The PDK used here is ASAP7 with modified .lib files: the timing, capacitance and power values were changed, while the .lef, .gds and wire RC files are unchanged. All results below are for the modified .lib, and differ from what the original PDK gives.

### src/rtl/gshare_predictor.sv
// gshare_predictor: global-history XOR PC indexed 2-bit counter predictor.
// Predicts each accepted branch, trains with the resolved outcome and keeps
// saturating branch / misprediction statistics.
module gshare_predictor #(
    parameter int unsigned HIST_BITS = 8,
    parameter int unsigned CNT_W     = 32
) (
    input  logic                 clk_i,
    input  logic                 reset_i,
    input  logic                 branch_valid_i,
    input  logic [63:0]          branch_address,
    input  logic                 real_ton,
    output logic                 prediction_o,
    output logic                 pred_valid_o,
    output logic                 mispredict_o,
    output logic [HIST_BITS-1:0] ghr_o,
    output logic [CNT_W-1:0]     branch_count_o,
    output logic [CNT_W-1:0]     mispredict_count_o
);

    localparam int unsigned PHT_N = 1 << HIST_BITS;

    logic [1:0]           r_pht [PHT_N];
    logic [HIST_BITS-1:0] r_ghr;
    logic                 r_pred;
    logic                 r_pred_valid;
    logic                 r_mispredict;
    logic [CNT_W-1:0]     r_branch_cnt;
    logic [CNT_W-1:0]     r_mispredict_cnt;

    logic [HIST_BITS-1:0] w_idx;
    logic [1:0]           w_entry;
    logic [1:0]           w_entry_next;
    logic                 w_pred;
    logic                 w_miss;
    logic                 w_unused_addr;

    // Upper PC bits do not participate in indexing
    assign w_unused_addr = ^branch_address[63:HIST_BITS];

    // Index with the pre-update history; read the pre-update counter
    assign w_idx   = branch_address[HIST_BITS-1:0] ^ r_ghr;
    assign w_entry = r_pht[w_idx];
    assign w_pred  = w_entry[1];
    assign w_miss  = w_pred ^ real_ton;

    // Saturating 2-bit counter update toward the resolved outcome
    always_comb begin
        w_entry_next = w_entry;
        if (real_ton && (w_entry != 2'b11)) begin
            w_entry_next = w_entry + 2'b01;
        end else if (!real_ton && (w_entry != 2'b00)) begin
            w_entry_next = w_entry - 2'b01;
        end
    end

    // Pattern history table: all entries weakly not-taken out of reset
    always_ff @(posedge clk_i or posedge reset_i) begin
        if (reset_i) begin
            r_pht <= '{default: 2'b01};
        end else if (branch_valid_i) begin
            r_pht[w_idx] <= w_entry_next;
        end
    end

    // Global history, per-branch result outputs and saturating statistics
    always_ff @(posedge clk_i or posedge reset_i) begin
        if (reset_i) begin
            r_ghr            <= '0;
            r_pred           <= 1'b0;
            r_pred_valid     <= 1'b0;
            r_mispredict     <= 1'b0;
            r_branch_cnt     <= '0;
            r_mispredict_cnt <= '0;
        end else if (branch_valid_i) begin
            r_ghr        <= {r_ghr[HIST_BITS-2:0], real_ton};
            r_pred       <= w_pred;
            r_pred_valid <= 1'b1;
            r_mispredict <= w_miss;
            if (r_branch_cnt != '1) begin
                r_branch_cnt <= r_branch_cnt + CNT_W'(1);
            end
            if (w_miss && (r_mispredict_cnt != '1)) begin
                r_mispredict_cnt <= r_mispredict_cnt + CNT_W'(1);
            end
        end else begin
            r_pred_valid <= 1'b0;
            r_mispredict <= 1'b0;
        end
    end

    assign prediction_o       = r_pred;
    assign pred_valid_o       = r_pred_valid;
    assign mispredict_o       = r_mispredict;
    assign ghr_o              = r_ghr;
    assign branch_count_o     = r_branch_cnt;
    assign mispredict_count_o = r_mispredict_cnt;

endmodule

### config.mk
export PLATFORM = asap7
export DESIGN_NAME = gshare_predictor
export DESIGN_NICKNAME = d
export VERILOG_FILES = /design/src/rtl/gshare_predictor.sv
export SDC_FILE = /design/constraint.sdc
export NUM_CORES = 2
export LEC_CHECK = 0
export ABC_CLOCK_PERIOD_IN_PS = 6060
export BC_NLDM_LIB_FILES = /design/modified/asap7sc7p5t_AO_RVT_FF_nldm_211120.lib /design/modified/asap7sc7p5t_INVBUF_RVT_FF_nldm_220122.lib /design/modified/asap7sc7p5t_OA_RVT_FF_nldm_211120.lib /design/modified/asap7sc7p5t_SIMPLE_RVT_FF_nldm_211120.lib /design/modified/asap7sc7p5t_SEQ_RVT_FF_nldm_220123.lib
export BUFFER_PORTS_ARGS = -buffer_cell BUFx2_ASAP7_75t_R
export CORE_MARGIN = 1
export CORE_UTILIZATION = 35
export CORNER = BC
export DETAILED_ROUTE_END_ITERATION = 8
export SYNTH_ARGS = -nofsm -noshare
export SYNTH_HDL_FRONTEND = slang
export SYNTH_SLANG_ARGS = --single-unit
### constraint.sdc
# times in ps, capacitances in fF
create_clock -name clk_i -period 6060 [get_ports clk_i]
set_input_delay 303 -clock clk_i [delete_from_list [all_inputs] [get_ports clk_i]]
set_output_delay 303 -clock clk_i [all_outputs]
set_load 1 [all_outputs]
### asap7_excerpts/config.mk
# Some lines of asap7/config.mk
# A value set with ?= is a default, which the design's own settings replace.
export DONT_USE_CELLS          = *x1p*_ASAP7* *xp*_ASAP7*
export DONT_USE_CELLS          += SDF* ICG*
export PLACE_DENSITY ?= 0.60
export MIN_ROUTING_LAYER       ?= M2
export MIN_CLK_ROUTING_LAYER   ?= M4
export MAX_ROUTING_LAYER       ?= M7
### asap7_excerpts/tech.lef
# Some lines of asap7/lef/asap7_tech_1x_201209.lef
LAYER M2
  TYPE ROUTING ;
  DIRECTION HORIZONTAL ;
  WIDTH 0.018 ;
  PITCH 0.045 0.036 ;
END M2
LAYER M3
  TYPE ROUTING ;
  DIRECTION VERTICAL ;
  PITCH 0.036 ;
  WIDTH 0.018 ;
END M3
LAYER M4
  TYPE ROUTING ;
  DIRECTION HORIZONTAL ;
  PITCH 0.048 ;
  WIDTH 0.024 ;
END M4
LAYER M5
  TYPE ROUTING ;
  DIRECTION VERTICAL ;
  PITCH 0.048 ;
  WIDTH 0.024 ;
END M5
LAYER M6
  TYPE ROUTING ;
  DIRECTION HORIZONTAL ;
  PITCH 0.064 ;
  WIDTH 0.032 ;
END M6
LAYER M7
  TYPE ROUTING ;
  DIRECTION VERTICAL ;
  PITCH 0.064 ;
  WIDTH 0.032 ;
  TYPE ROUTING ;
  DIRECTION VERTICAL ;
END M7
# Some lines of asap7/lef/asap7sc7p5t_28_R_1x_220121a.lef
SITE asap7sc7p5t
  CLASS CORE ;
  SIZE 0.054 BY 0.270 ;
END asap7sc7p5t
### asap7_excerpts/setRC.tcl
# Some lines of asap7/setRC.tcl
# Resistance in kohm and capacitance in fF, per um of wire. Final timing uses extracted values instead.
set_layer_rc -layer M2 -resistance 4.62311E-02 -capacitance 1.84542E-01
set_layer_rc -layer M3 -resistance 3.63251E-02 -capacitance 1.53955E-01
set_layer_rc -layer M4 -resistance 2.03083E-02 -capacitance 1.89434E-01
set_layer_rc -layer M5 -resistance 1.93005E-02 -capacitance 1.71593E-01
set_layer_rc -layer M6 -resistance 1.18619E-02 -capacitance 1.76146E-01
set_layer_rc -layer M7 -resistance 1.25311E-02 -capacitance 1.47030E-01
set_wire_rc -signal -resistance 3.23151E-02 -capacitance 1.73323E-01
set_wire_rc -clock -resistance 5.13971E-02 -capacitance 1.44549E-01
### asap7_excerpts/modified/cells.lib
/* modified .lib: these are not the original PDK's values */
/* An excerpt, not the whole library; the values are the modified ones that the flow read. Cells:
   for some kinds of gate, the type with the most instances after synthesis. Some cells of the worst
   setup path after layout are included. Delay tables are given for some arcs of that path, cut to
   the rows and columns near its slews and loads. Of an arc's conditions, only those that set its
   delay on the path are kept. The other tables are samples, cut to their first index points. All
   files have the units and conditions of the first. Other cells, attributes and tables are omitted.
   */
/* /design/modified/asap7sc7p5t_AO_RVT_FF_nldm_211120.lib (modified) */
library (asap7sc7p5t_AO_RVT_FF_nldm_211120) {
  delay_model : table_lookup;
  capacitive_load_unit (1,ff);
  leakage_power_unit : "1pW";
  time_unit : "1ps";
  voltage_unit : "1V";
  nom_voltage : 0.77;
  lu_table_template (delay_template_7x7_x1) {
    variable_1 : input_net_transition;
    variable_2 : total_output_net_capacitance;
  }
  cell (AO21x1_ASAP7_75t_R) {
    area : 0.08748;
    leakage_power () {
      value : 209.139;
    }
    pin (Y) {
      direction : output;
      function : "(A1 * A2) + (B)";
    }
    pin (A1) {
      direction : input;
      capacitance : 0.601408;
      rise_capacitance : 0.601408;
      fall_capacitance : 0.593249;
    }
    pin (A2) {
      direction : input;
      capacitance : 0.615148;
      rise_capacitance : 0.615148;
      fall_capacitance : 0.614981;
    }
    pin (B) {
      direction : input;
      capacitance : 0.615429;
      rise_capacitance : 0.608013;
      fall_capacitance : 0.615429;
    }
  }
  cell (AO33x2_ASAP7_75t_R) {
    area : 0.1458;
    pin (Y) {
      direction : output;
      function : "(A1 * A2 * A3) + (B1 * B2 * B3)";
      timing () {
        related_pin : "B1";
        timing_sense : positive_unate;
        timing_type : combinational;
        when : "(A1 * A2 * !A3 * B2 * B3)";
        cell_fall (delay_template_7x7_x1) {
          index_1 ("10, 20, 40, 80");
          index_2 ("1.44, 2.88");
          values ( \
            "38.9999, 43.0553", \
            "42.8885, 46.9374", \
            "51.7019, 55.7859", \
            "65.0662, 69.3091" \
          );
        }
      }
    }
    pin (A1) {
      direction : input;
      capacitance : 0.529476;
      rise_capacitance : 0.52473;
      fall_capacitance : 0.529476;
    }
    pin (A2) {
      direction : input;
      capacitance : 0.467026;
      rise_capacitance : 0.467026;
      fall_capacitance : 0.464419;
    }
    pin (A3) {
      direction : input;
      capacitance : 0.49944;
      rise_capacitance : 0.49944;
      fall_capacitance : 0.496092;
    }
    pin (B1) {
      direction : input;
      capacitance : 0.56198;
      rise_capacitance : 0.561583;
      fall_capacitance : 0.56198;
    }
    pin (B2) {
      direction : input;
      capacitance : 0.505459;
      rise_capacitance : 0.505459;
      fall_capacitance : 0.498815;
    }
    pin (B3) {
      direction : input;
      capacitance : 0.5262;
      rise_capacitance : 0.5262;
      fall_capacitance : 0.518733;
    }
  }
}
/* /design/modified/asap7sc7p5t_INVBUF_RVT_FF_nldm_220122.lib (modified) */
library (asap7sc7p5t_INVBUF_RVT_FF_nldm_211120) {
  lu_table_template (delay_template_7x7_x1) {
    variable_1 : input_net_transition;
    variable_2 : total_output_net_capacitance;
  }
  cell (BUFx2_ASAP7_75t_R) {
    area : 0.0729;
    leakage_power () {
      value : 124.379;
    }
    pin (Y) {
      direction : output;
      function : "A";
      timing () {
        related_pin : "A";
        timing_sense : positive_unate;
        timing_type : combinational;
        cell_rise (delay_template_7x7_x1) {
          index_1 ("5, 10");
          index_2 ("1.44, 2.88, 5.76");
          values ( \
            "12.5763, 14.8429, 18.862", \
            "14.0875, 16.3483, 20.3698" \
          );
        }
      }
    }
    pin (A) {
      direction : input;
      capacitance : 0.761695;
      rise_capacitance : 0.761695;
      fall_capacitance : 0.761252;
    }
  }
  cell (INVx1_ASAP7_75t_R) {
    area : 0.04374;
    leakage_power () {
      value : 87.0853;
    }
    pin (Y) {
      direction : output;
      function : "!A";
      timing () {
        related_pin : "A";
        timing_sense : negative_unate;
        timing_type : combinational;
        cell_rise (delay_template_7x7_x1) {
          index_1 ("5, 10, 20");
          index_2 ("0.72, 1.44");
          values ( \
            "9.42095, 13.0031", \
            "12.1019, 16.0535", \
            "15.896, 21.1449" \
          );
        }
      }
    }
    pin (A) {
      direction : input;
      capacitance : 0.690553;
      rise_capacitance : 0.690515;
      fall_capacitance : 0.690553;
    }
  }
}
/* /design/modified/asap7sc7p5t_OA_RVT_FF_nldm_211120.lib (modified) */
library (asap7sc7p5t_OA_RVT_FF_nldm_211120) {
  lu_table_template (delay_template_7x7_x1) {
    variable_1 : input_net_transition;
    variable_2 : total_output_net_capacitance;
  }
  power_lut_template (power_template_7x7_x1) {
    variable_1 : input_transition_time;
    variable_2 : total_output_net_capacitance;
  }
  cell (OA21x2_ASAP7_75t_R) {
    area : 0.10206;
    leakage_power () {
      value : 297.166;
    }
    pin (Y) {
      direction : output;
      function : "(A1 * B) + (A2 * B)";
      timing () {
        related_pin : "A1";
        timing_sense : positive_unate;
        timing_type : combinational;
        cell_rise (delay_template_7x7_x1) {
          index_1 ("10, 20, 40, 80, 160, 320");
          index_2 ("1.44, 2.88");
          values ( \
            "21.2232, 24.3643", \
            "24.7004, 27.8092", \
            "29.7968, 32.9834", \
            "36.5611, 39.791", \
            "45.223, 48.7202", \
            "56.1451, 60.1516" \
          );
        }
      }
      internal_power () {
        related_pin : "B";
        when : "(!A1 * A2)";
        rise_power (power_template_7x7_x1) {
          index_1 ("5, 10, 20");
          index_2 ("1.44, 2.88");
          values ( \
            "0.141504, 0.148052", \
            "0.137659, 0.143773", \
            "0.134559, 0.138934" \
          );
        }
      }
    }
    pin (A1) {
      direction : input;
      capacitance : 0.748212;
      rise_capacitance : 0.738245;
      fall_capacitance : 0.748212;
    }
    pin (A2) {
      direction : input;
      capacitance : 0.784673;
      rise_capacitance : 0.784673;
      fall_capacitance : 0.784589;
    }
    pin (B) {
      direction : input;
      capacitance : 0.769948;
      rise_capacitance : 0.769948;
      fall_capacitance : 0.761395;
    }
  }
}
/* /design/modified/asap7sc7p5t_SIMPLE_RVT_FF_nldm_211120.lib (modified) */
library (asap7sc7p5t_SIMPLE_RVT_FF_nldm_250407) {
  lu_table_template (delay_template_7x7) {
    variable_1 : input_net_transition;
    variable_2 : total_output_net_capacitance;
  }
  power_lut_template (power_template_7x7) {
    variable_1 : input_transition_time;
    variable_2 : total_output_net_capacitance;
  }
  cell (AND2x2_ASAP7_75t_R) {
    area : 0.08748;
    cell_leakage_power : 230.302;
    leakage_power () {
      value : 230.302;
    }
    pin (Y) {
      direction : output;
      function : "(A * B)";
      timing () {
        related_pin : "A";
        timing_sense : positive_unate;
        timing_type : combinational;
        cell_rise (delay_template_7x7) {
          index_1 ("5, 10");
          index_2 ("1.44, 2.88");
          values ( \
            "13.9268, 16.3115", \
            "14.8564, 17.2388" \
          );
        }
      }
    }
    pin (A) {
      direction : input;
      capacitance : 0.616424;
      rise_capacitance : 0.616424;
      fall_capacitance : 0.604117;
    }
    pin (B) {
      direction : input;
      capacitance : 0.628942;
      rise_capacitance : 0.627992;
      fall_capacitance : 0.628942;
    }
  }
  cell (NAND2x1_ASAP7_75t_R) {
    area : 0.08748;
    cell_leakage_power : 100.041;
    leakage_power () {
      value : 100.041;
    }
    pin (Y) {
      direction : output;
      function : "(!A) + (!B)";
      timing () {
        related_pin : "B";
        timing_sense : negative_unate;
        timing_type : combinational;
        cell_rise (delay_template_7x7) {
          index_1 ("80, 160, 320");
          index_2 ("0.72, 1.44");
          values ( \
            "31.3893, 39.679", \
            "44.4666, 55.132", \
            "65.6209, 79.7366" \
          );
        }
      }
      internal_power () {
        related_pin : "B";
        rise_power (power_template_7x7) {
          index_1 ("5, 10, 20");
          index_2 ("0.72, 1.44");
          values ( \
            "0.209784, 0.229361", \
            "0.191335, 0.208321", \
            "0.184813, 0.194974" \
          );
        }
      }
    }
    pin (A) {
      direction : input;
      capacitance : 1.38109;
      rise_capacitance : 1.38109;
      fall_capacitance : 1.338;
    }
    pin (B) {
      direction : input;
      capacitance : 1.3831;
      rise_capacitance : 1.38104;
      fall_capacitance : 1.3831;
    }
  }
  cell (NOR2x1_ASAP7_75t_R) {
    area : 0.08748;
    cell_leakage_power : 100.003;
    leakage_power () {
      value : 100.003;
    }
    pin (Y) {
      direction : output;
      function : "(!A * !B)";
      timing () {
        related_pin : "A";
        timing_sense : negative_unate;
        timing_type : combinational;
        cell_rise (delay_template_7x7) {
          index_1 ("5, 10");
          index_2 ("0.72, 1.44");
          values ( \
            "7.68816, 9.82867", \
            "9.06912, 11.278" \
          );
        }
      }
    }
    pin (A) {
      direction : input;
      capacitance : 1.29643;
      rise_capacitance : 1.25277;
      fall_capacitance : 1.29643;
    }
    pin (B) {
      direction : input;
      capacitance : 1.31399;
      rise_capacitance : 1.31399;
      fall_capacitance : 1.31165;
    }
  }
  cell (OR4x1_ASAP7_75t_R) {
    area : 0.10206;
    cell_leakage_power : 159.799;
    leakage_power () {
      value : 159.799;
    }
    pin (Y) {
      direction : output;
      function : "(A) + (B) + (C) + (D)";
      timing () {
        related_pin : "D";
        timing_sense : positive_unate;
        timing_type : combinational;
        cell_rise (delay_template_7x7) {
          index_1 ("5, 10, 20, 40");
          index_2 ("1.44, 2.88, 5.76, 11.52");
          values ( \
            "18.854, 24.4933, 35.3455, 56.7484", \
            "21.0413, 26.6669, 37.5363, 58.945", \
            "24.588, 30.2267, 41.0974, 62.515", \
            "29.2658, 34.9124, 45.8459, 67.293" \
          );
        }
      }
    }
    pin (A) {
      direction : input;
      capacitance : 0.702915;
      rise_capacitance : 0.702915;
      fall_capacitance : 0.701257;
    }
    pin (B) {
      direction : input;
      capacitance : 0.6566;
      rise_capacitance : 0.644294;
      fall_capacitance : 0.6566;
    }
    pin (C) {
      direction : input;
      capacitance : 0.655197;
      rise_capacitance : 0.641643;
      fall_capacitance : 0.655197;
    }
    pin (D) {
      direction : input;
      capacitance : 0.674574;
      rise_capacitance : 0.659837;
      fall_capacitance : 0.674574;
    }
  }
  cell (TIEHIx1_ASAP7_75t_R) {
    area : 0.04374;
    cell_leakage_power : 1.57402;
    leakage_power () {
      value : 1.57402;
    }
    pin (H) {
      direction : output;
      function : "1";
    }
  }
  cell (XNOR2x2_ASAP7_75t_R) {
    area : 0.16038;
    cell_leakage_power : 307.186;
    leakage_power () {
      value : 307.186;
    }
    pin (Y) {
      direction : output;
      function : "(A * B) + (!A * !B)";
    }
    pin (A) {
      direction : input;
      capacitance : 1.36362;
      rise_capacitance : 1.35555;
      fall_capacitance : 1.36362;
    }
    pin (B) {
      direction : input;
      capacitance : 1.27807;
      rise_capacitance : 1.27807;
      fall_capacitance : 1.15695;
    }
  }
  cell (XOR2x2_ASAP7_75t_R) {
    area : 0.16038;
    pin (Y) {
      direction : output;
      function : "(A * !B) + (!A * B)";
      timing () {
        related_pin : "B";
        timing_sense : negative_unate;
        timing_type : combinational;
        when : "A";
        cell_fall (delay_template_7x7) {
          index_1 ("10, 20");
          index_2 ("1.44, 2.88, 5.76");
          values ( \
            "24.6876, 27.3176, 31.8664", \
            "26.5387, 29.1758, 33.7187" \
          );
        }
      }
    }
    pin (A) {
      direction : input;
      capacitance : 1.25474;
      rise_capacitance : 1.15759;
      fall_capacitance : 1.25474;
    }
    pin (B) {
      direction : input;
      capacitance : 1.36299;
      rise_capacitance : 1.36299;
      fall_capacitance : 1.35475;
    }
  }
}
/* /design/modified/asap7sc7p5t_SEQ_RVT_FF_nldm_220123.lib (modified) */
library (asap7sc7p5t_SEQ_RVT_FF_nldm_220123) {
  lu_table_template (delay_template_7x7) {
    variable_1 : input_net_transition;
    variable_2 : total_output_net_capacitance;
  }
  power_lut_template (passive_power_template_7x1) {
    variable_1 : input_transition_time;
  }
  cell (DFFASRHQNx1_ASAP7_75t_R) {
    area : 0.37908;
    leakage_power () {
      value : 343.208;
    }
    pin (QN) {
      direction : output;
      function : "IQN";
      timing () {
        related_pin : "CLK";
        timing_sense : non_unate;
        timing_type : rising_edge;
        cell_rise (delay_template_7x7) {
          index_1 ("5, 10, 20");
          index_2 ("0.72, 1.44, 2.88");
          values ( \
            "47.2882, 51.809, 59.2709", \
            "49.2275, 53.7613, 61.2268", \
            "52.6935, 57.2278, 64.6926" \
          );
        }
      }
    }
    pin (CLK) {
      direction : input;
      capacitance : 0.432711;
      rise_capacitance : 0.432711;
      fall_capacitance : 0.432544;
      internal_power () {
        when : "(!D * !RESETN * !SETN * !QN)";
        rise_power (passive_power_template_7x1) {
          index_1 ("5, 10");
          values ( \
            "0.30105, 0.296694" \
          );
        }
      }
    }
    pin (D) {
      direction : input;
      capacitance : 0.536149;
      rise_capacitance : 0.536149;
      fall_capacitance : 0.533639;
    }
    pin (RESETN) {
      direction : input;
      capacitance : 0.690502;
      rise_capacitance : 0.690502;
      fall_capacitance : 0.688261;
    }
    pin (SETN) {
      direction : input;
      capacitance : 1.00144;
      rise_capacitance : 0.999415;
      fall_capacitance : 1.00144;
    }
    ff (IQN,IQNN) {
      clear : "!SETN";
      clocked_on : "CLK";
      next_state : "!D";
      preset : "!RESETN";
    }
  }
}
(results with the modified .lib)
# Use of the excerpt's cells after synthesis

Cells by type:

| cell type        | number | area of all instances (sq um) |
|---|---|---|
| NAND2x1          | 649    | 56.775 |
| DFFASRHQNx1      | 587    | 222.520 |
| INVx1            | 341    | 14.915 |
| OA21x2           | 333    | 33.986 |
| BUFx2            | 249    | 18.152 |
| AO21x1           | 211    | 18.458 |
| AND2x2           | 168    | 14.697 |
| OR4x1            | 48     | 4.899 |
| XNOR2x2          | 36     | 5.774 |
| NOR2x1           | 17     | 1.487 |
| XOR2x2           | 8      | 1.283 |
| AO33x2           | 1      | 0.146 |
| TIEHIx1          | 1      | 0.044 |
| other types (20) | 820    | 93.035 |
| total            | 3469   | 486.170 |

# Slew, load and delay along the final worst setup path

Loads are pin plus wire capacitance. Wire resistance can move a delay away from a plain table lookup.

Kind: input -> register
Input arrival: 303.0 ps

Arc by arc:

| cell type | arc     | edge in and out | input wire delay (ps) | slew at the input (ps) | fanout | output load (fF) | cell delay (ps) | arrival at the output (ps) |
|---|---|---|---|---|---|---|---|---|
| BUFx2     | A -> Y  | rise -> rise    | 0.2                   | 0.5                    | 2      | 2.78             | 13.2            | 316.4 |
| XOR2x2    | B -> Y  | rise -> fall    | 0.3                   | 11.3                   | 1      | 1.77             | 25.5            | 342.2 |
| BUFx6f    | A -> Y  | fall -> fall    | 0.1                   | 13.7                   | 114    | 125.03           | 26.4            | 368.6 |
| BUFx6f    | A -> Y  | fall -> fall    | 83.4                  | 277.0                  | 95     | 100.76           | 56.3            | 508.4 |
| NAND2x1   | B -> Y  | fall -> rise    | 71.8                  | 234.4                  | 1      | 0.64             | 52.9            | 633.1 |
| OA211x2   | B -> Y  | rise -> rise    | 0.1                   | 57.9                   | 1      | 1.18             | 34.4            | 667.6 |
| OA21x2    | A1 -> Y | rise -> rise    | 0.2                   | 17.9                   | 1      | 1.28             | 23.6            | 691.3 |
| OR4x1     | D -> Y  | rise -> rise    | 0.2                   | 12.1                   | 1      | 3.74             | 30.0            | 721.5 |
| AOI22x1   | B1 -> Y | rise -> fall    | 1.7                   | 36.8                   | 1      | 1.47             | 18.4            | 741.7 |
| AO33x2    | B1 -> Y | fall -> fall    | 0.3                   | 31.1                   | 1      | 1.87             | 48.9            | 790.8 |
| OR3x2     | C -> Y  | fall -> fall    | 0.3                   | 17.0                   | 4      | 4.48             | 44.8            | 836.0 |
| OAI21x1   | A2 -> Y | fall -> rise    | 0.7                   | 26.7                   | 32     | 35.05            | 114.9           | 951.6 |
| BUFx3     | A -> Y  | rise -> rise    | 8.0                   | 273.2                  | 43     | 43.70            | 66.8            | 1026.5 |
| BUFx3     | A -> Y  | rise -> rise    | 8.4                   | 101.9                  | 54     | 57.30            | 56.7            | 1091.6 |
| OA21x2    | A1 -> Y | rise -> rise    | 32.2                  | 160.7                  | 1      | 0.66             | 43.4            | 1167.1 |

Arrival time: 1167.1 ps
Data required time: 6117.2 ps
Slack: 4950.1 ps

(results with the modified .lib)
==> run metrics <==
Reg clk slew, reported paths 18 ps; Post-DRT Antenna Nets 0; CTS Root Cell BUFx8; Final Wtd Congestion 0.560; Rel. slew slack -5.26%; Clock Skew 13.6 ps; Nets roughly 4000; design area 519 um2; CP cell instances BUFx2 -> XOR2x2 -> BUFx6f -> BUFx6f -> NAND2x1 -> OA211x2 -> OA21x2 -> OR4x1 -> AOI22x1 -> AO33x2 -> OR3x2 -> OAI21x1 -> BUFx3 -> BUFx3 -> OA21x2; CTS Hold Bufs 0; per-cell routed wire length 2.82 um; worst r2r src ghr_o[0]; Peak Freq 901 MHz; hpwl dp 6710 um; Die H between 30 and 40 um; RSZ-0062 raised after global routing false; failing checks max-slew violations; Final Non-Filler Cells approximately 4300; CP required between 6000 and 7000 ps; most common cell after layout, fill and taps aside NAND2x1; Switching Power 0.000181 W; Worst Setup End Kind flip-flop; Hold WC Path Type flip-flop to flip-flop; flop-to-flop setup slack 5075 ps; CTS H-tree depth 1; Slew @ Worst Pin between 300 and 400 ps; Yosys cell types 33; final setup fails 0; pwr/cell area 791 nW/um2; CTS tree done; # resized after CTS 0; Clk Latency, worst-skew pair around 86 ps; share of cells above drive strength 1 about a quarter; total grt overflow 0; hold path start branch_count_o[31]; Gate power share 39.9%; area grow syn2layout 6.83%; CP max stage delay 115 ps; type of the worst setup path input pin to flip-flop; vias per cell between 8 and 9; Critical Path Start Type input pin; max-cap violations 0; Top Layer Used M5; Detailed Route WL 12000 um; sequential power share 40.0%; setup tns final 0 ps; diode count 0; TritonCTS buffer count 25; Async SR Flop Fraction 100%; syn_area_per_cell about 0.14 um2; # fillers 6694; Pint 0.000229 W; GRT Overall Usage a little under a tenth; outcome finished, violations left; DRT M2 WL roughly 4700 um; Die X slightly below 40 um; via count 34377; Initial DRT Pass Iterations 4; Pleak between 500 and 600 nW; Yosys reg bits about 590; Max rail drop VDD 0.000716 V; clk buf depth 3; Critical path origin branch_address[0]; residual DRC count 0; cell area after synthesis 486 um2; # port buffers 86; final cycle utilization of the critical path 18.3%; first-pass GRT wire length 17700 um; CP Max Fanout 114; most frequent cells in the layout NAND2x1 (649), DFFASRHQNx1 (587), TIEHIx1 (587); Initial DRC Count 829; critical path arrival 1167 ps; CP max stage cell OAI21x1; switching part of the total 44.1%; vias in the first global route 29407; max-slew violations 19; die area between 1500 and 2000 um2; core area 1380 um2; setup bufs post-CTS 0; largest net degree at the start of global routing ~140; dpl cell area 509 um2; M3 wire length 5850 um; M4 WL post-DR 1270 um; prevailing post-synth register cell DFFASRHQNx1; cell count after synthesis between 3000 and 4000; Starting Density 35.3%; clock share of power 20.1%; Tmin final 1110 ps; Ports 143; Sink Count 587; placed cell count 4224; Yosys warnings 1; Hold Vio Cnt, Final 0; cell row count 137; Seq/Total Area, Yosys 45.8%
-- Yosys cell counts, drive strengths merged, types with 3 or more instances --
cell type    n  area, um2
XOR2         8       1.28
AND2       168       14.7
AND3       156       13.6
AOI22        8       1.17
AOI21       14       1.63
NOR2        17       1.49
OA21       333       34.0
OAI22       64       9.33
OR5          3      0.350
OAI21       16       1.87
AO21       253       22.7
BUF        304       23.4
OR4         48       4.90
DFFASRHQN  587        223
OR2          9      0.787
INV        341       14.9
XNOR2       47       7.70
AND4       142       14.5
NAND2      649       56.8
AO22       145       20.9
OR3         24       2.11
AND5         3      0.350
OA211      128       14.9
-- state kept, by name (all words and copies together) (netlist names) --
register and cells:
r_pht 512, branch_count_o 32, mispredict_count_o 32, ghr_o 8, mispredict_o 1, pred_valid_o 1, prediction_o 1
-- area by class of cell --
type                            instances  area, um2  share of cell area [%]
Inverter                              341       14.9                    2.88
Tie cell                              587       25.7                    4.94
Tap cell                              343       10.0                    1.93
Multi-Input combinational cell       2236        225                    43.4
Clock inverter                         13       1.31                   0.253
Clock buffer                           32       8.78                    1.69
Sequential cell                       587        223                    42.8
Timing Repair Buffer                  130       10.8                    2.08
-- metrics by stage --
| stage | setup WS [ps] | utilization [%] | hold WS [ps] | power [W] |
|---|---|---|---|---|
| floorplan | 2775 | - | 49.4 | 0.000327 |
| global placement | 4912 | 37.0 | 51.8 | 0.000329 |
| detailed placement | 4916 | 37.0 | 51.9 | 0.000329 |
| CTS | 4991 | 37.7 | 52.4 | 0.000411 |
| global route | 4946 | 37.7 | 53.8 | 0.000424 |
| finish | 4950 | 37.7 | 52.6 | 0.000411 |
-- worst paths after layout --
path / to / cells after the start
min in group asynchronous: r_pht[261] / 2
max reg2reg: r_pht[441] / 14
min reg2reg: branch_count_o[31] / 1
max: r_pht[441] / 15
max in group asynchronous: r_pht[458] / 4
min: branch_count_o[31] / 1
-- worst max-delay path: cells and delay by family --
family          cells  cell delay [ps]
xor+xnor            1               25
buf+inv             5              219
simple gates        3              128
compound gates      6              284
-- metal layers --
metal	vias to the layer above	GRT usage [%]
M3	2207	18.7
M4	121	1.68
M5	0	0.735
M6	0	0
M1	11945	-
M7	-	0
M2	20104	23.3
-- power by group through the flow --
stage	Sequential, W	Combinational (W)	Clock (W)
after floorplan	0.000182	0.000145	0
final	0.000164	0.000164	0.0000826
after CTS	0.000164	0.000163	0.0000836
after global routing	0.000166	0.000171	0.0000872
after detailed placement	0.000167	0.000162	0
after global placement	0.000167	0.000162	0
-- cell families after synthesis --
group	synth area share [%]
other cells	0.00900
simple gates	22.5
flops	45.8
compound gates	21.9
xor+xnor	1.85
buf+inv	7.89
No activity file was read; power rests on OpenSTA's default activity.
